File: config.mk
export PLATFORM = asap7
export DESIGN_NAME = step_pulse_gen_flat
export DESIGN_NICKNAME = d
export VERILOG_FILES = /design/src/rtl/step_pulse_gen_pkg.sv /design/src/rtl/step_pulse_gen_if.sv /design/src/rtl/step_pulse_gen_btn_debounce.sv /design/src/rtl/step_pulse_gen.sv /design/src/flat_wrapper.sv
export SDC_FILE = /design/constraint.sdc
export NUM_CORES = 1
export LEC_CHECK = 0
export BUFFER_PORTS_ARGS = -buffer_cell BUFx2_ASAP7_75t_R
export CELL_PAD_IN_SITES_DETAIL_PLACEMENT = 1
export CELL_PAD_IN_SITES_GLOBAL_PLACEMENT = 2
export CORE_MARGIN = 1
export CORE_UTILIZATION = 35
export CORNER = TC
export CTS_BUF_LIST = BUFx4_ASAP7_75t_R
export DETAILED_ROUTE_END_ITERATION = 8
export GPL_TIMING_DRIVEN = 0
export PLACE_DENSITY = 0.83
export SYNTH_ARGS = -nofsm -noshare
export SYNTH_HDL_FRONTEND = slang
export SYNTH_HIERARCHICAL = 1
export SYNTH_MINIMUM_KEEP_SIZE = 0
export SYNTH_SLANG_ARGS = --single-unit
File: constraint.sdc
# times in ps, capacitances in fF
create_clock -name CLK -period 301 [get_ports CLK]
set_input_delay 30.1 -clock CLK [delete_from_list [all_inputs] [get_ports CLK]]
set_output_delay 30.1 -clock CLK [all_outputs]
set_load 2 [all_outputs]
File: src/rtl/step_pulse_gen_pkg.sv
// Shared types and constants for the step pulse generator and its button debouncer.
package step_pkg;

  typedef enum logic [1:0] {
    IDLE         = 2'd0,
    PRESS_WAIT   = 2'd1,
    PRESSED      = 2'd2,
    RELEASE_WAIT = 2'd3
  } dbnc_state_t;

  localparam int SYNC_STAGES = 2;

endpackage

File: src/rtl/step_pulse_gen_if.sv
// Stepping sources in, step enable / debounced level / step count out.
interface step_pulse_gen_if #(
  parameter int STEP_W = 16
);
  logic              slow_clk;
  logic              btn;
  logic              auto_mode;
  logic              step_en;
  logic              btn_level;
  logic [STEP_W-1:0] step_count;

  modport master (
    output slow_clk, btn, auto_mode,
    input  step_en, btn_level, step_count
  );

  modport slave (
    input  slow_clk, btn, auto_mode,
    output step_en, btn_level, step_count
  );
endinterface

File: src/rtl/step_pulse_gen_btn_debounce.sv
// Push-button synchronizer and debounce FSM; press_pulse is a one-cycle request
// asserted in the cycle a press qualifies, registered downstream with btn_level.
module btn_debounce
  import step_pkg::*;
#(
  parameter int DEBOUNCE_CYCLES = 1_000_000,
  parameter int CNT_W           = 20
) (
  input  logic CLK,
  input  logic RST,
  input  logic btn,
  output logic btn_level,
  output logic press_pulse
);

  localparam logic [CNT_W-1:0] CNT_LAST = CNT_W'(DEBOUNCE_CYCLES - 1);

  logic [SYNC_STAGES-1:0] btn_sync;
  logic                   btn_s;
  dbnc_state_t            state, state_nxt;
  logic [CNT_W-1:0]       cnt, cnt_nxt;
  logic                   lvl_nxt;

  assign btn_s = btn_sync[SYNC_STAGES-1];

  always_ff @(posedge CLK) begin
    if (RST) begin
      btn_sync  <= '0;
      state     <= IDLE;
      cnt       <= '0;
      btn_level <= 1'b0;
    end else begin
      btn_sync  <= {btn_sync[SYNC_STAGES-2:0], btn};
      state     <= state_nxt;
      cnt       <= cnt_nxt;
      btn_level <= lvl_nxt;
    end
  end

  // Any disagreement with the level being qualified drops back, so bounces restart the count.
  always_comb begin
    state_nxt   = state;
    cnt_nxt     = cnt;
    lvl_nxt     = btn_level;
    press_pulse = 1'b0;
    unique case (state)
      IDLE: begin
        if (btn_s) begin
          state_nxt = PRESS_WAIT;
          cnt_nxt   = '0;
        end
      end
      PRESS_WAIT: begin
        if (!btn_s) begin
          state_nxt = IDLE;
        end else if (cnt == CNT_LAST) begin
          state_nxt   = PRESSED;
          lvl_nxt     = 1'b1;
          press_pulse = 1'b1;
        end else begin
          cnt_nxt = cnt + 1'b1;
        end
      end
      PRESSED: begin
        if (!btn_s) begin
          state_nxt = RELEASE_WAIT;
          cnt_nxt   = '0;
        end
      end
      RELEASE_WAIT: begin
        if (btn_s) begin
          state_nxt = PRESSED;
        end else if (cnt == CNT_LAST) begin
          state_nxt = IDLE;
          lvl_nxt   = 1'b0;
        end else begin
          cnt_nxt = cnt + 1'b1;
        end
      end
      default: state_nxt = IDLE;
    endcase
  end

endmodule

File: src/rtl/step_pulse_gen.sv
// Turns slow_clk rising edges (auto) or debounced button presses (manual) into
// single-cycle CLK-domain step enables; slow_clk is only ever sampled as data.
module step_pulse_gen
  import step_pkg::*;
#(
  parameter int DEBOUNCE_CYCLES = 1_000_000,
  parameter int CNT_W           = 20,
  parameter int STEP_W          = 16
) (
  input  logic               CLK,
  input  logic               RST,
  step_pulse_gen_if.slave    bus
);

  logic [SYNC_STAGES-1:0] slow_sync;
  logic [SYNC_STAGES-1:0] mode_sync;
  logic                   mode_s, mode_prev;
  logic                   slow_rise;
  logic                   press_pulse;
  logic                   btn_level;
  logic                   step_nxt;

  assign mode_s    = mode_sync[SYNC_STAGES-1];
  assign slow_rise = slow_sync[0] & ~slow_sync[1];

  btn_debounce #(
    .DEBOUNCE_CYCLES (DEBOUNCE_CYCLES),
    .CNT_W           (CNT_W)
  ) u_dbnc (
    .CLK         (CLK),
    .RST         (RST),
    .btn         (bus.btn),
    .btn_level   (btn_level),
    .press_pulse (press_pulse)
  );

  assign bus.btn_level = btn_level;

  // The unselected source is dropped; a mode flip blanks the cycle it lands on.
  always_comb begin
    step_nxt = mode_s ? slow_rise : press_pulse;
    if (mode_s != mode_prev) step_nxt = 1'b0;
  end

  always_ff @(posedge CLK) begin
    if (RST) begin
      slow_sync      <= '0;
      mode_sync      <= '0;
      mode_prev      <= 1'b0;
      bus.step_en    <= 1'b0;
      bus.step_count <= '0;
    end else begin
      slow_sync   <= {slow_sync[SYNC_STAGES-2:0], bus.slow_clk};
      mode_sync   <= {mode_sync[SYNC_STAGES-2:0], bus.auto_mode};
      mode_prev   <= mode_s;
      bus.step_en <= step_nxt;
      if (bus.step_en) bus.step_count <= bus.step_count + 1'b1;
    end
  end

endmodule

File: src/flat_wrapper.sv
// flat-port wrapper written by rule: the top's interface ports become plain ports
module step_pulse_gen_flat import step_pkg::*;
#(
  parameter int DEBOUNCE_CYCLES = 1_000_000,
  parameter int CNT_W           = 20,
  parameter int STEP_W          = 16
)
  (CLK, RST, bus_slow_clk, bus_btn, bus_auto_mode, bus_step_en, bus_btn_level, bus_step_count);
  step_pulse_gen_if #(.STEP_W(STEP_W)) bus_i ();
  input  logic CLK;
  input  logic RST;
  input wire logic [$bits(bus_i.slow_clk)-1:0] bus_slow_clk;
  input wire logic [$bits(bus_i.btn)-1:0] bus_btn;
  input wire logic [$bits(bus_i.auto_mode)-1:0] bus_auto_mode;
  output wire logic [$bits(bus_i.step_en)-1:0] bus_step_en;
  output wire logic [$bits(bus_i.btn_level)-1:0] bus_btn_level;
  output wire logic [$bits(bus_i.step_count)-1:0] bus_step_count;
  assign bus_i.slow_clk = bus_slow_clk;
  assign bus_i.btn = bus_btn;
  assign bus_i.auto_mode = bus_auto_mode;
  assign bus_step_en = bus_i.step_en;
  assign bus_btn_level = bus_i.btn_level;
  assign bus_step_count = bus_i.step_count;
  step_pulse_gen #(.DEBOUNCE_CYCLES(DEBOUNCE_CYCLES), .CNT_W(CNT_W), .STEP_W(STEP_W)) u_core (.CLK(CLK), .RST(RST), .bus(bus_i));
endmodule
### Word level (Yosys, flattened, before mapping)

Index checks and enable logic that the tools add are counted.

| storage, ports and cells | value |
|---|---|
| flip-flop bits (word level) | 47 |
| input bits | 5 |
| output and inout bits | 18 |

| operators by class | value |
|---|---|
| $add $sub $neg | 2 |
| equal/unequal tests | 13 |
| mux-type cells | 22 |
| bitwise gates (word level) | 2 |
| reduce and logical (&&, ||, !) cells | 6 |

Operators by type and width:

| kind | count |
|---|---|
| 2-to-1 mux 20 bit | 5 |
| one-hot mux 20 bit (4 select lines) | 1 |
| adder 20 x 1 -> 20 bit, second input constant | 1 |
| equality test 20 bit, second input constant | 1 |
| adder 16 x 1 -> 16 bit, second input constant | 1 |
| 2-to-1 mux 2 bit | 6 |
| inequality test 2 bit, second input constant | 6 |
| 2-to-1 mux 1 bit | 8 |
| one-hot mux 2 bit (4 select lines) | 1 |
| AND reduction 4 bit | 2 |
| inequality test 3 bit, second input constant | 2 |
| AND reduction 5 bit | 1 |
| equality test 2 bit, second input constant | 2 |
| equality test 2 x 1 -> 1 bit, second input constant | 1 |
| logical NOT 2 bit | 1 |
| one-hot mux 1 bit (2 select lines) | 1 |
| nonzero test 2 bit | 1 |
| OR reduction 2 bit | 1 |
| bitwise AND 1 bit | 1 |
| inequality test 1 bit | 1 |
| NOT 1 bit | 1 |

### Depth between registers and ports, before layout

Gate-level depths: netlist of the first run.

| logic depth | value |
|---|---|
| depth in word-level cells | 5 |
| depth in mapped cells | 8 |

### Hierarchy

The synthesis of the first run kept the hierarchy.

Modules (own cells, without submodules):

| module | instances | cells an instance | area each (um^2) |
|---|---|---|---|
| btn_debounce | 1 | 151 | 19.085 |
| step_pulse_gen | 1 | 99 | 13.005 |

### Least setup slack after synthesis of the first run

Ideal clock, no wire load.

| path | value |
|---|---|
| path kind | reg-to-reg |
| start | register u_core.u_dbnc.cnt[2] |
| end | register u_core.u_dbnc.cnt[18] |
| data arrival time | 275.1 ps |
| path slack | 5.0 ps |
| stages on the path, launching flop included | 6 |
| buffers on the path | 0 |
| period minus slack after synthesis | 296.0 ps |
| cells stage by stage | DFFHQNx1 > OR4x2 > OR4x2 > OR4x2 > OR3x1 > AOI21x1 |

| between the ends | value |
|---|---|
| cells in the longest elaborated chain, start to end | 4 |
| elaborated cells on any way between the ends | 6 |
| those cells by class | 1 x add/sub; 1 x eq/ne; 4 x mux |

Ends and longest elaborated chain:

| item | RTL line | source |
|---|---|---|
| from (decl) | step_pulse_gen_btn_debounce.sv:21 | `logic [CNT_W-1:0] cnt, cnt_nxt;` |
| from (signal assigned) | step_pulse_gen_btn_debounce.sv:35 | `cnt <= cnt_nxt;` |
| adder 20 x 1 -> 20 bit or equality test 20 bit (tied branches) | -- |  |
| 2-to-1 mux 20 bit * | step_pulse_gen_btn_debounce.sv:56, step_pulse_gen_btn_debounce.sv:73 |  |
| 2-to-1 mux 20 bit (on tied branches) | step_pulse_gen_btn_debounce.sv:71, step_pulse_gen_btn_debounce.sv:54 |  |
| one-hot mux 20 bit (4 select lines) * | step_pulse_gen_btn_debounce.sv:46 | `unique case (state)` |

Every way passes the cells marked *; elsewhere a longest branch is shown, timed or not. The select of a mux whose other input is x is not followed.
A chain may end at the register's enable or synchronous reset.

### Final worst setup path of the first run

| path | value |
|---|---|
| start | register u_core.u_dbnc.state[1] |
| end | register u_core.u_dbnc.cnt[18] |

| between the ends | value |
|---|---|
| cells in the longest elaborated chain, start to end | 3 |
| elaborated cells on any way between the ends | 10 |
| those cells by class | 7 x eq/ne; 1 x mux; 2 x reduce/logical |

Ends and longest elaborated chain:

| item | RTL line | source |
|---|---|---|
| from (decl) | step_pulse_gen_btn_debounce.sv:20 | `dbnc_state_t state, state_nxt;` |
| from (signal assigned) | step_pulse_gen_btn_debounce.sv:34 | `state <= state_nxt;` |
| equality test 2 bit (tied with other cells) | step_pulse_gen_btn_debounce.sv:46 |  |
| inequality test 2 bit (no source line) | -- |  |
| AND reduction 4 bit (no source line) | -- |  |

Parallel ways exist; a longest one is shown, timed or not.

==> flow_summary.yaml, run 1 <==
worst_setup_path:
  critPathArrivalTime_ps: 340
  cp.required_ps: 348
  slowest_delay_ps: 70
  cp-start-kind: "register"
  worstSetupEndpointType: "register"
  cp_max_fo: 5
  crit_chain: "XNOR2x2, OR4x2, OR4x2, OR3x1, AOI21x1"
  slowest_stage: "DFFHQNx1"
  path_class: "reg -> reg"
  crit_top_cell: "OR4x2"
finish:
  fin_util_pct: 42.8
  nets: 307
  post-route-cell-area_um2: 38.4
  nFillCells: 594
  register_area_um2: 13.7
  area_delta_synth_final_pct: 19.8
  diodes: 0
  drive_gt1_share_pct: 37.0
  multi_input_area_um2: 16.0
clock_tree:
  clk_path_buf_depth: 2
  clk_pin_slew_ps: 32
  cts-root-buf: "BUFx4"
  clk-insertion-delay-late_ps: 60
  cts_tree: "done"
  h-tree-depth: 2
  cts_sinks: 47
  cts_buffers: 5
drt:
  drt_iter0_drc: 49
  dr.pass1.iters: 2
  post_drt_wl_per_cell_um: 1.59
  num_vias: 2283
  drcViolationCount: 0
  ant_nets: 0
  vias_per_cell: 6.12
  routed_wl_um: 592
placed_design:
  io_buffers: 22
  dpl_cell_area_um2: 35.7
  hpwl_um: 425
  gp_congestion: 0.512
  place_worst_setup_slack_ps: -13.2
yosys:
  synth_compound_area_share_pct: 9.45
  synth_cells: 250
  yosysUniqueCellTypes: 28
  yosysWarnings: 34
  syn_nets: 255
  synth_comb_area_leader: "simple AND/OR/NAND/NOR gates"
  postSynthAreaPerCell_um2: 0.128
  synth-seq-cells: 47
  ys_seq_area_share_pct: 42.7
  yosys.area_share.simple_pct: 34.2
  synth_fa_ha_area_share_pct: 0
  syn_area_um2: 32.1
  synth_xor_area_share_pct: 6.04
sta:
  setup_violations: 0
  slew_headroom_pct: 73.6
  fmaxAchievable_ghz: 3.42
  drv_slew: 0
  period_needed_ps: 293
  period_share_pct: 97.2
  worst_slack_ps: 8.29
  worst_pin_slew_ps: 84.6
  hold_viol_final: 0
  skew_ps: 5.22
  rsz0062_at_grt: "no"
power_and_ir_drop:
  power_density_nw_per_um2: 7830
  p_leak_uw: 0.0374
  totalPowerFinal_uw: 301
  vdd_drop_max_mv: 2.04
global_route:
  grt_pass1_wl_um: 972
  overflow: 0
  grt_pass1_vias: 2198
  grt_util_all_layers_pct: 5.51
  grt_max_degree: 17
floorplan:
  core_um2: 89.8
  fp.dieW_um: 11.6
  initial_core_util_pct: 35.7
  dieArea_um2: 134
  fp-row-count: 35
  die_y_um: 11.6
  ios: 23
status:
  status: "finished, final reports clean"
flow_run:
  max-cap-violations: 0
min_path:
  hp-class: "in -> reg"
-- timing repair --
item                       in CTS  in global routing
setup endpoints to repair       4                  7
pin swaps                       1                  5
gates resized for setup         2                  0
hold endpoints to repair        7                  3
hold buffers                    6                  3
setup buffers                   7                  7
-- placed cells by master, fill, tap and decap left out, drive strengths merged, types with 6 or more instances in the layout --
cell type	n
DFFHQN	47
OR3	23
OR4	20
OAI21	7
OR2	8
NAND2	14
INV	45
AND2	16
AND3	22
XNOR2	10
AOI21	6
NOR2	6
BUF	57
-- routing by layer --
layer	track usage, %	vias to the layer above	routed length (um)
M7	0	-	0
M1	-	938	-
M3	10.7	86	288
M6	0	0	0
M2	12.2	1244	247
M4	2.53	15	44
M5	1.57	0	12
-- cells by family (layout without fill, tap and decap cells) --
group / count (synthesis) / in the layout
flip-flops: 47 / 47
buffers and inverters: 49 / 102
AND/OR/NAND/NOR: 118 / 118
XOR/XNOR: 12 / 12
AO/OA/AOI/OAI: 24 / 24
-- metrics by stage --
| step | hold WS [ps] | setup TNS [ps] | std cells |
|---|---|---|---|
| after floorplan | 24.8 | 0 | 250 |
| after global placement | 48.9 | -21.5 | 342 |
| after detailed placement | 49.7 | -26.4 | 342 |
| after CTS | 0.00231 | 0 | 363 |
| after global routing | 14.5 | 0 | 373 |
| final | 15.9 | 0 | 373 |
-- cell type report --
class,instances,area share [%]
multi-input combinational,154,41.5
timing repair buffer,45,9.06
clock buffer,5,1.33
sequential,47,35.7
buffer,7,1.55
inverter,42,4.78
clock inverter,3,0.758
tap,70,5.31
-- power by group --
part | total, uW | switching, uW | internal (uW)
combinational | 11.3 | 6.53 | 4.74
sequential | 185 | 0.922 | 184
clock | 105 | 68.5 | 36.1
-- critical path, delay by kind of cell, from the launching register on --
family | cells | cell delay, ps
simple gates | 3 | 149
compound gates | 1 | 14
xor+xnor | 1 | 46
flops | 1 | 70
-- cells in the mapped netlist --
library cell,number,area (um^2)
OA211x2,1,0.117
INVx1,42,1.84
OR2x2,8,0.700
OR5x1,4,0.467
NOR3x1,1,0.160
AND3x1,19,1.66
OR4x1,15,1.53
DFFHQNx1,47,13.7
XNOR2x2,9,1.44
BUFx6f,1,0.146
AND2x2,16,1.40
AND3x2,3,0.306
AND4x1,4,0.408
BUFx2,5,0.365
OR3x1,23,2.01
NOR2x1,6,0.525
OR4x2,5,0.583
AO221x1,1,0.146
OAI21x1,7,0.816
NAND2x1,14,1.22
XOR2x2,2,0.321
OA31x2,1,0.219
BUFx3,1,0.0875
AOI21x1,6,0.700
OA21x2,3,0.306
AO31x2,2,0.467
AO21x1,3,0.262
XNOR2x1,1,0.175
-- path summary, 6_finish.rpt --
check,startpoint,end,slack (ps),depth (start not counted)
max,u_core/u_dbnc/state[1],u_core/u_dbnc/cnt[18],8,5
min,RST,u_core/slow_sync[1],16,4
max reg2reg,u_core/u_dbnc/state[1],u_core/u_dbnc/cnt[18],8,5
min reg2reg,u_core/u_dbnc/btn_sync[0],u_core/u_dbnc/btn_sync[1],49,1
-- sequential cells by signal (all words and copies together), names as in the netlist --
signal and count:
u_core/u_dbnc/cnt 20, u_core/bus.step_count 16, u_core/mode_sync 2, u_core/slow_sync 2, u_core/u_dbnc/btn_sync 2, u_core/u_dbnc/state 2
u_core/bus.step_en 1, u_core/mode_prev 1, u_core/u_dbnc/btn_level 1
No activity file was read; power rests on OpenSTA's default activity.
==> inputs of run 2 (changes only) <==
- CAP_MARGIN: unset -> 20
- CORE_MARGIN: 1 -> 0.5
==> flow_summary.yaml, run 2 (synthesis gave the netlist of run 1 again) <==
status:
  status: "finished, final reports clean"
floorplan:
  die_y_um: 10.6
  fp-row-count: 35
  fp.dieW_um: 10.6
  dieArea_um2: 112
  core_um2: 89.8
  ios: 23
  initial_core_util_pct: 35.7
finish:
  register_area_um2: 13.7
  fin_util_pct: 42.5
  drive_gt1_share_pct: 35.6
  diodes: 0
  mostFrequentLayoutCells: "DFFHQNx1, INVx1, BUFx2, OR3x1, AND3x1"
  largest_register_ffs: 20
  nFillCells: 597
  reg_top3: "u_core/u_dbnc/cnt x20, u_core/bus.step_count x16"
  final_common_cell: "DFFHQNx1"
  multi_input_area_um2: 16.0
  area_delta_synth_final_pct: 19.0
  regMostFlops: "u_core/u_dbnc/cnt"
  nets: 302
sta:
  period_share_pct: 98.5
  drv_slew: 0
  period_needed_ps: 296
  hold_viol_final: 0
  hold_slack_ps: 1.53
  slew_headroom_pct: 73.3
  setup_violations: 0
  worst_pin_slew_ps: 85.5
  rsz0062_at_grt: "no"
  fmaxAchievable_ghz: 3.37
  skew_ps: 4.25
clock_tree:
  clk_pin_slew_ps: 31
  clk-insertion-delay-late_ps: 59
  cts-root-buf: "BUFx4"
  cts_buffers: 5
  clk_path_buf_depth: 2
  cts_sinks: 47
  h-tree-depth: 2
  cts_tree: "done"
worst_setup_path:
  critPathArrivalTime_ps: 345
  cp-start-kind: "register"
  reg2reg_from: "u_core/u_dbnc/cnt[4]"
  cp_max_fo: 5
  rrSetupSlack_ps: 5
  reg2reg_depth: 6
  rr_endpoint: "u_core/u_dbnc/cnt[18]"
  cp.required_ps: 349
  path_class: "reg -> reg"
  worstSetupEndpointType: "register"
drt:
  vias_per_cell: 5.99
  ant_nets: 0
  drt_iter0_drc: 56
  dr.pass1.iters: 3
  num_vias: 2204
  drcViolationCount: 0
  post_drt_wl_per_cell_um: 1.56
  routed_wl_um: 573
placed_design:
  io_buffers: 22
  gp_congestion: 0.521
  hpwl_um: 415
global_route:
  grt_pass1_wl_um: 939
  grt_util_all_layers_pct: 6.52
  overflow: 0
  grt_max_degree: 17
  grt_pass1_vias: 2179
power_and_ir_drop:
  p_leak_uw: 0.0374
  vdd_drop_max_mv: 3.02
  power_density_nw_per_um2: 7830
  totalPowerFinal_uw: 299
min_path:
  min_to: "u_core/u_dbnc/btn_sync[0]"
  hp-start: "bus_btn"
  hp-class: "in -> reg"
  hold_depth: 3
flow_run:
  max-cap-violations: 0
[run 2: area by class of cell]
type	count	area share, %
Buffer	7	1.57
Clock buffer	5	1.34
Clock inverter	3	0.764
Inverter	42	4.81
Multi-Input combinational cell	154	41.8
Sequential cell	47	35.9
Tap cell	70	5.35
Timing Repair Buffer	40	8.48
[run 2: worst max path at each step]
stage | start | end | slack, ps
2_1_floorplan | u_core/u_dbnc/cnt[2] | u_core/u_dbnc/cnt[18] | 5
3_5_place_dp | u_core/u_dbnc/cnt[2] | u_core/u_dbnc/cnt[18] | -14
4_1_cts | u_core/u_dbnc/cnt[3] | u_core/u_dbnc/cnt[18] | -1
6_report | u_core/u_dbnc/cnt[4] | u_core/u_dbnc/cnt[18] | 5
5_1_grt | u_core/u_dbnc/cnt[1] | u_core/u_dbnc/cnt[18] | 0.2
3_3_place_gp | u_core/u_dbnc/cnt[2] | u_core/u_dbnc/cnt[18] | -11
[run 2: metal layers]
metal,vias up,wire length [um],GRT usage [%]
M7,-,0,0
M6,0,0,0
M5,0,10,1.63
M4,16,22,1.65
M3,67,293,13.5
M2,1192,246,14.7
M1,929,-,-
[run 2: through the flow]
stage	std cells	worst slack, ps	area [um^2]	TNS (ps)
finish	368	4.56	38.2	0
CTS	360	-1.37	37.4	-1.90
detailed placement	342	-13.6	35.7	-26.1
global route	368	0.232	38.2	0
global placement	342	-10.8	35.7	-18.1
floorplan	250	5.01	32.1	0
[run 2: repair_timing]
item | 4_1_cts | 5_1_grt
setup buffers | 6 | 8
hold buffers | 4 | 0
pin swaps | 1 | 1
hold endpoints to repair | 7 | 0
gates resized for setup | 0 | 1
setup endpoints to repair | 4 | 6
[run 2: critical path: stages (launching register included)]
cell	delay, ps
DFFHQNx1	66
BUFx3	25
OR3x1	29
OR4x2	53
OR4x2	59
OR3x1	38
AOI21x1	14
[run 2: where the power goes]
part / switching, uW / total, uW / internal [uW] / leakage [uW]
clock network: 67.3 / 103 / 36.1 / 0.000955
registers: 0.941 / 185 / 184 / 0.0103
logic: 6.22 / 10.2 / 3.92 / 0.0262
==> inputs of run 3 (changes only) <==
- CORE_UTILIZATION: 35 -> 30
- PLACE_DENSITY: 0.83 -> 0.74
- SKIP_LAST_GASP: unset -> 1
- SLEW_MARGIN: unset -> 20
==> flow_summary.yaml, run 3 (synthesis gave the netlist of run 1 again) <==
sta:
  setup_violations: 0
  period_needed_ps: 297
  fmaxAchievable_ghz: 3.37
  hold_viol_final: 0
  rsz0062_at_grt: "no"
  skew_ps: 4.27
  worst_pin_slew_ps: 86.8
  period_share_pct: 98.6
  tns_ps: 0
  drv_slew: 0
  slew_headroom_pct: 72.9
worst_setup_path:
  path_buf_inv: 0
  path_class: "reg -> reg"
  startpoint: "u_core/u_dbnc/cnt[3]"
  rrSetupSlack_ps: 4
  slowest_delay_ps: 60
  cp.required_ps: 348
  critPathArrivalTime_ps: 344
  reg2reg_depth: 5
  slowest_stage: "DFFHQNx1"
  worstSetupEndpointType: "register"
  crit_top_cell: "OR4x2"
  crit_chain: "OR4x2, OR4x2, OR4x2, OR3x1, AOI21x1"
  cpLargestDelayFamily: "simple AND/OR/NAND/NOR gates"
  cp-start-kind: "register"
  cp_max_fo: 5
  reg2reg_from: "u_core/u_dbnc/cnt[3]"
  rr_endpoint: "u_core/u_dbnc/cnt[18]"
floorplan:
  fp.dieW_um: 11.3
  initial_core_util_pct: 30.5
  fp-row-count: 38
  ios: 23
  core_um2: 105
  dieArea_um2: 129
  die_y_um: 11.3
placed_design:
  io_buffers: 22
  dp_cells: 348
  hpwl_um: 409
  gp_congestion: 0.558
drt:
  num_vias: 2260
  dr.pass1.iters: 2
  vias_per_cell: 5.93
  drcViolationCount: 0
  drt_iter0_drc: 30
  routed_wl_um: 583
  ant_nets: 0
  post_drt_wl_per_cell_um: 1.53
finish:
  register_area_um2: 13.7
  nets: 309
  nFillCells: 653
  area_delta_synth_final_pct: 20.8
  drive_gt1_share_pct: 37.4
  mostFrequentLayoutCells: "DFFHQNx1, INVx1, BUFx2, OR3x1, AND3x1"
  diodes: 0
  final_common_cell: "DFFHQNx1"
  largest_register_ffs: 20
  instances_no_fill: 381
  regMostFlops: "u_core/u_dbnc/cnt"
  reg_top3: "u_core/u_dbnc/cnt x20, u_core/bus.step_count x16"
  multi_input_area_um2: 16.0
power_and_ir_drop:
  p_leak_uw: 0.0377
  vdd_drop_max_mv: 2.39
  totalPowerFinal_uw: 296
  power_density_nw_per_um2: 7640
clock_tree:
  h-tree-depth: 2
  clk_pin_slew_ps: 28
  clk-insertion-delay-late_ps: 59
  cts-root-buf: "BUFx4"
  cts_sinks: 47
  clk_path_buf_depth: 2
  cts_tree: "done"
  cts_buffers: 5
global_route:
  overflow: 0
  grt_pass1_vias: 2191
  grt_pass1_wl_um: 946
  m3_usage_pct: 11.5
  grt_util_all_layers_pct: 5.79
  grt_max_degree: 16
  top_usage_layer: "M2"
  gr-usage-m2_pct: 13.3
  grt_util_m4_pct: 1.83
min_path:
  hp-start: "RST"
  min_to: "u_core/mode_sync[1]"
  hp-class: "in -> reg"
  hold_depth: 4
flow_run:
  max-cap-violations: 0
status:
  status: "finished, final reports clean"
[run 3: cell types whose count changed in the layout (fill, tap and decap cells not counted), sizes merged]
| cell | change |
|---|---|
| BUF | +7 |
[run 3: repair_timing]
action | in CTS | in global routing
setup buffers | 4 | 12
hold buffers | 6 | 3
endpoints found under the hold margin | 7 | 3
pin swaps | 1 | 5
resized for setup | 2 | 0
cloned | 0 | 0
endpoints found under the setup margin | 4 | 8
[run 3: worst max path at each step]
stage                            end  slack, ps  cells past startpoint
2_1_floorplan  u_core/u_dbnc/cnt[18]          5                      5
6_report       u_core/u_dbnc/cnt[18]          4                      5
3_5_place_dp   u_core/u_dbnc/cnt[18]        -14                      5
4_1_cts        u_core/u_dbnc/cnt[18]         -2                      5
3_3_place_gp   u_core/u_dbnc/cnt[18]        -14                      5
5_1_grt        u_core/u_dbnc/cnt[15]          1                      6
[run 3: per-stage QoR]
step	utilization (%)	cell area (um^2)	worst slack (ps)	hold slack [ps]
3_3_place_gp	34.1	35.9	-13.6	49.0
6_report	36.8	38.8	4.14	17.2
5_1_grt	36.8	38.8	1.09	14.5
2_1_floorplan	-	32.1	5.01	24.8
3_5_place_dp	34.1	35.9	-14.1	49.3
4_1_cts	35.6	37.5	-1.77	1.13
[run 3: final cells by class]
| cell class | count | share of cell area, % |
|---|---|---|
| Buffer | 7 | 1.54 |
| Clock buffer | 5 | 1.32 |
| Clock inverter | 3 | 0.640 |
| Inverter | 42 | 4.74 |
| Multi-Input combinational cell | 154 | 41.2 |
| Sequential cell | 47 | 35.4 |
| Tap cell | 76 | 5.72 |
| Timing Repair Buffer | 47 | 9.44 |
[run 3: layer usage]
metal,up-vias,routed length (um)
M2,1234,255
M7,-,0
M6,0,0
M3,70,289
M1,942,-
M4,14,27
M5,0,10
[run 3: power breakdown]
part / switching, uW / total (uW) / leakage, uW / internal [uW]
logic: 6.53 / 11.3 / 0.0265 / 4.75
clock network: 64.6 / 99.5 / 0.000878 / 34.9
registers: 0.932 / 185 / 0.0104 / 184
total: 72.1 / 296 / 0.0377 / 224
[run 3: tightest hold or removal path, delay by kind of cell]
family / cells / cell delay, ps
buf+inv: 3 / 51
simple gates: 1 / 11
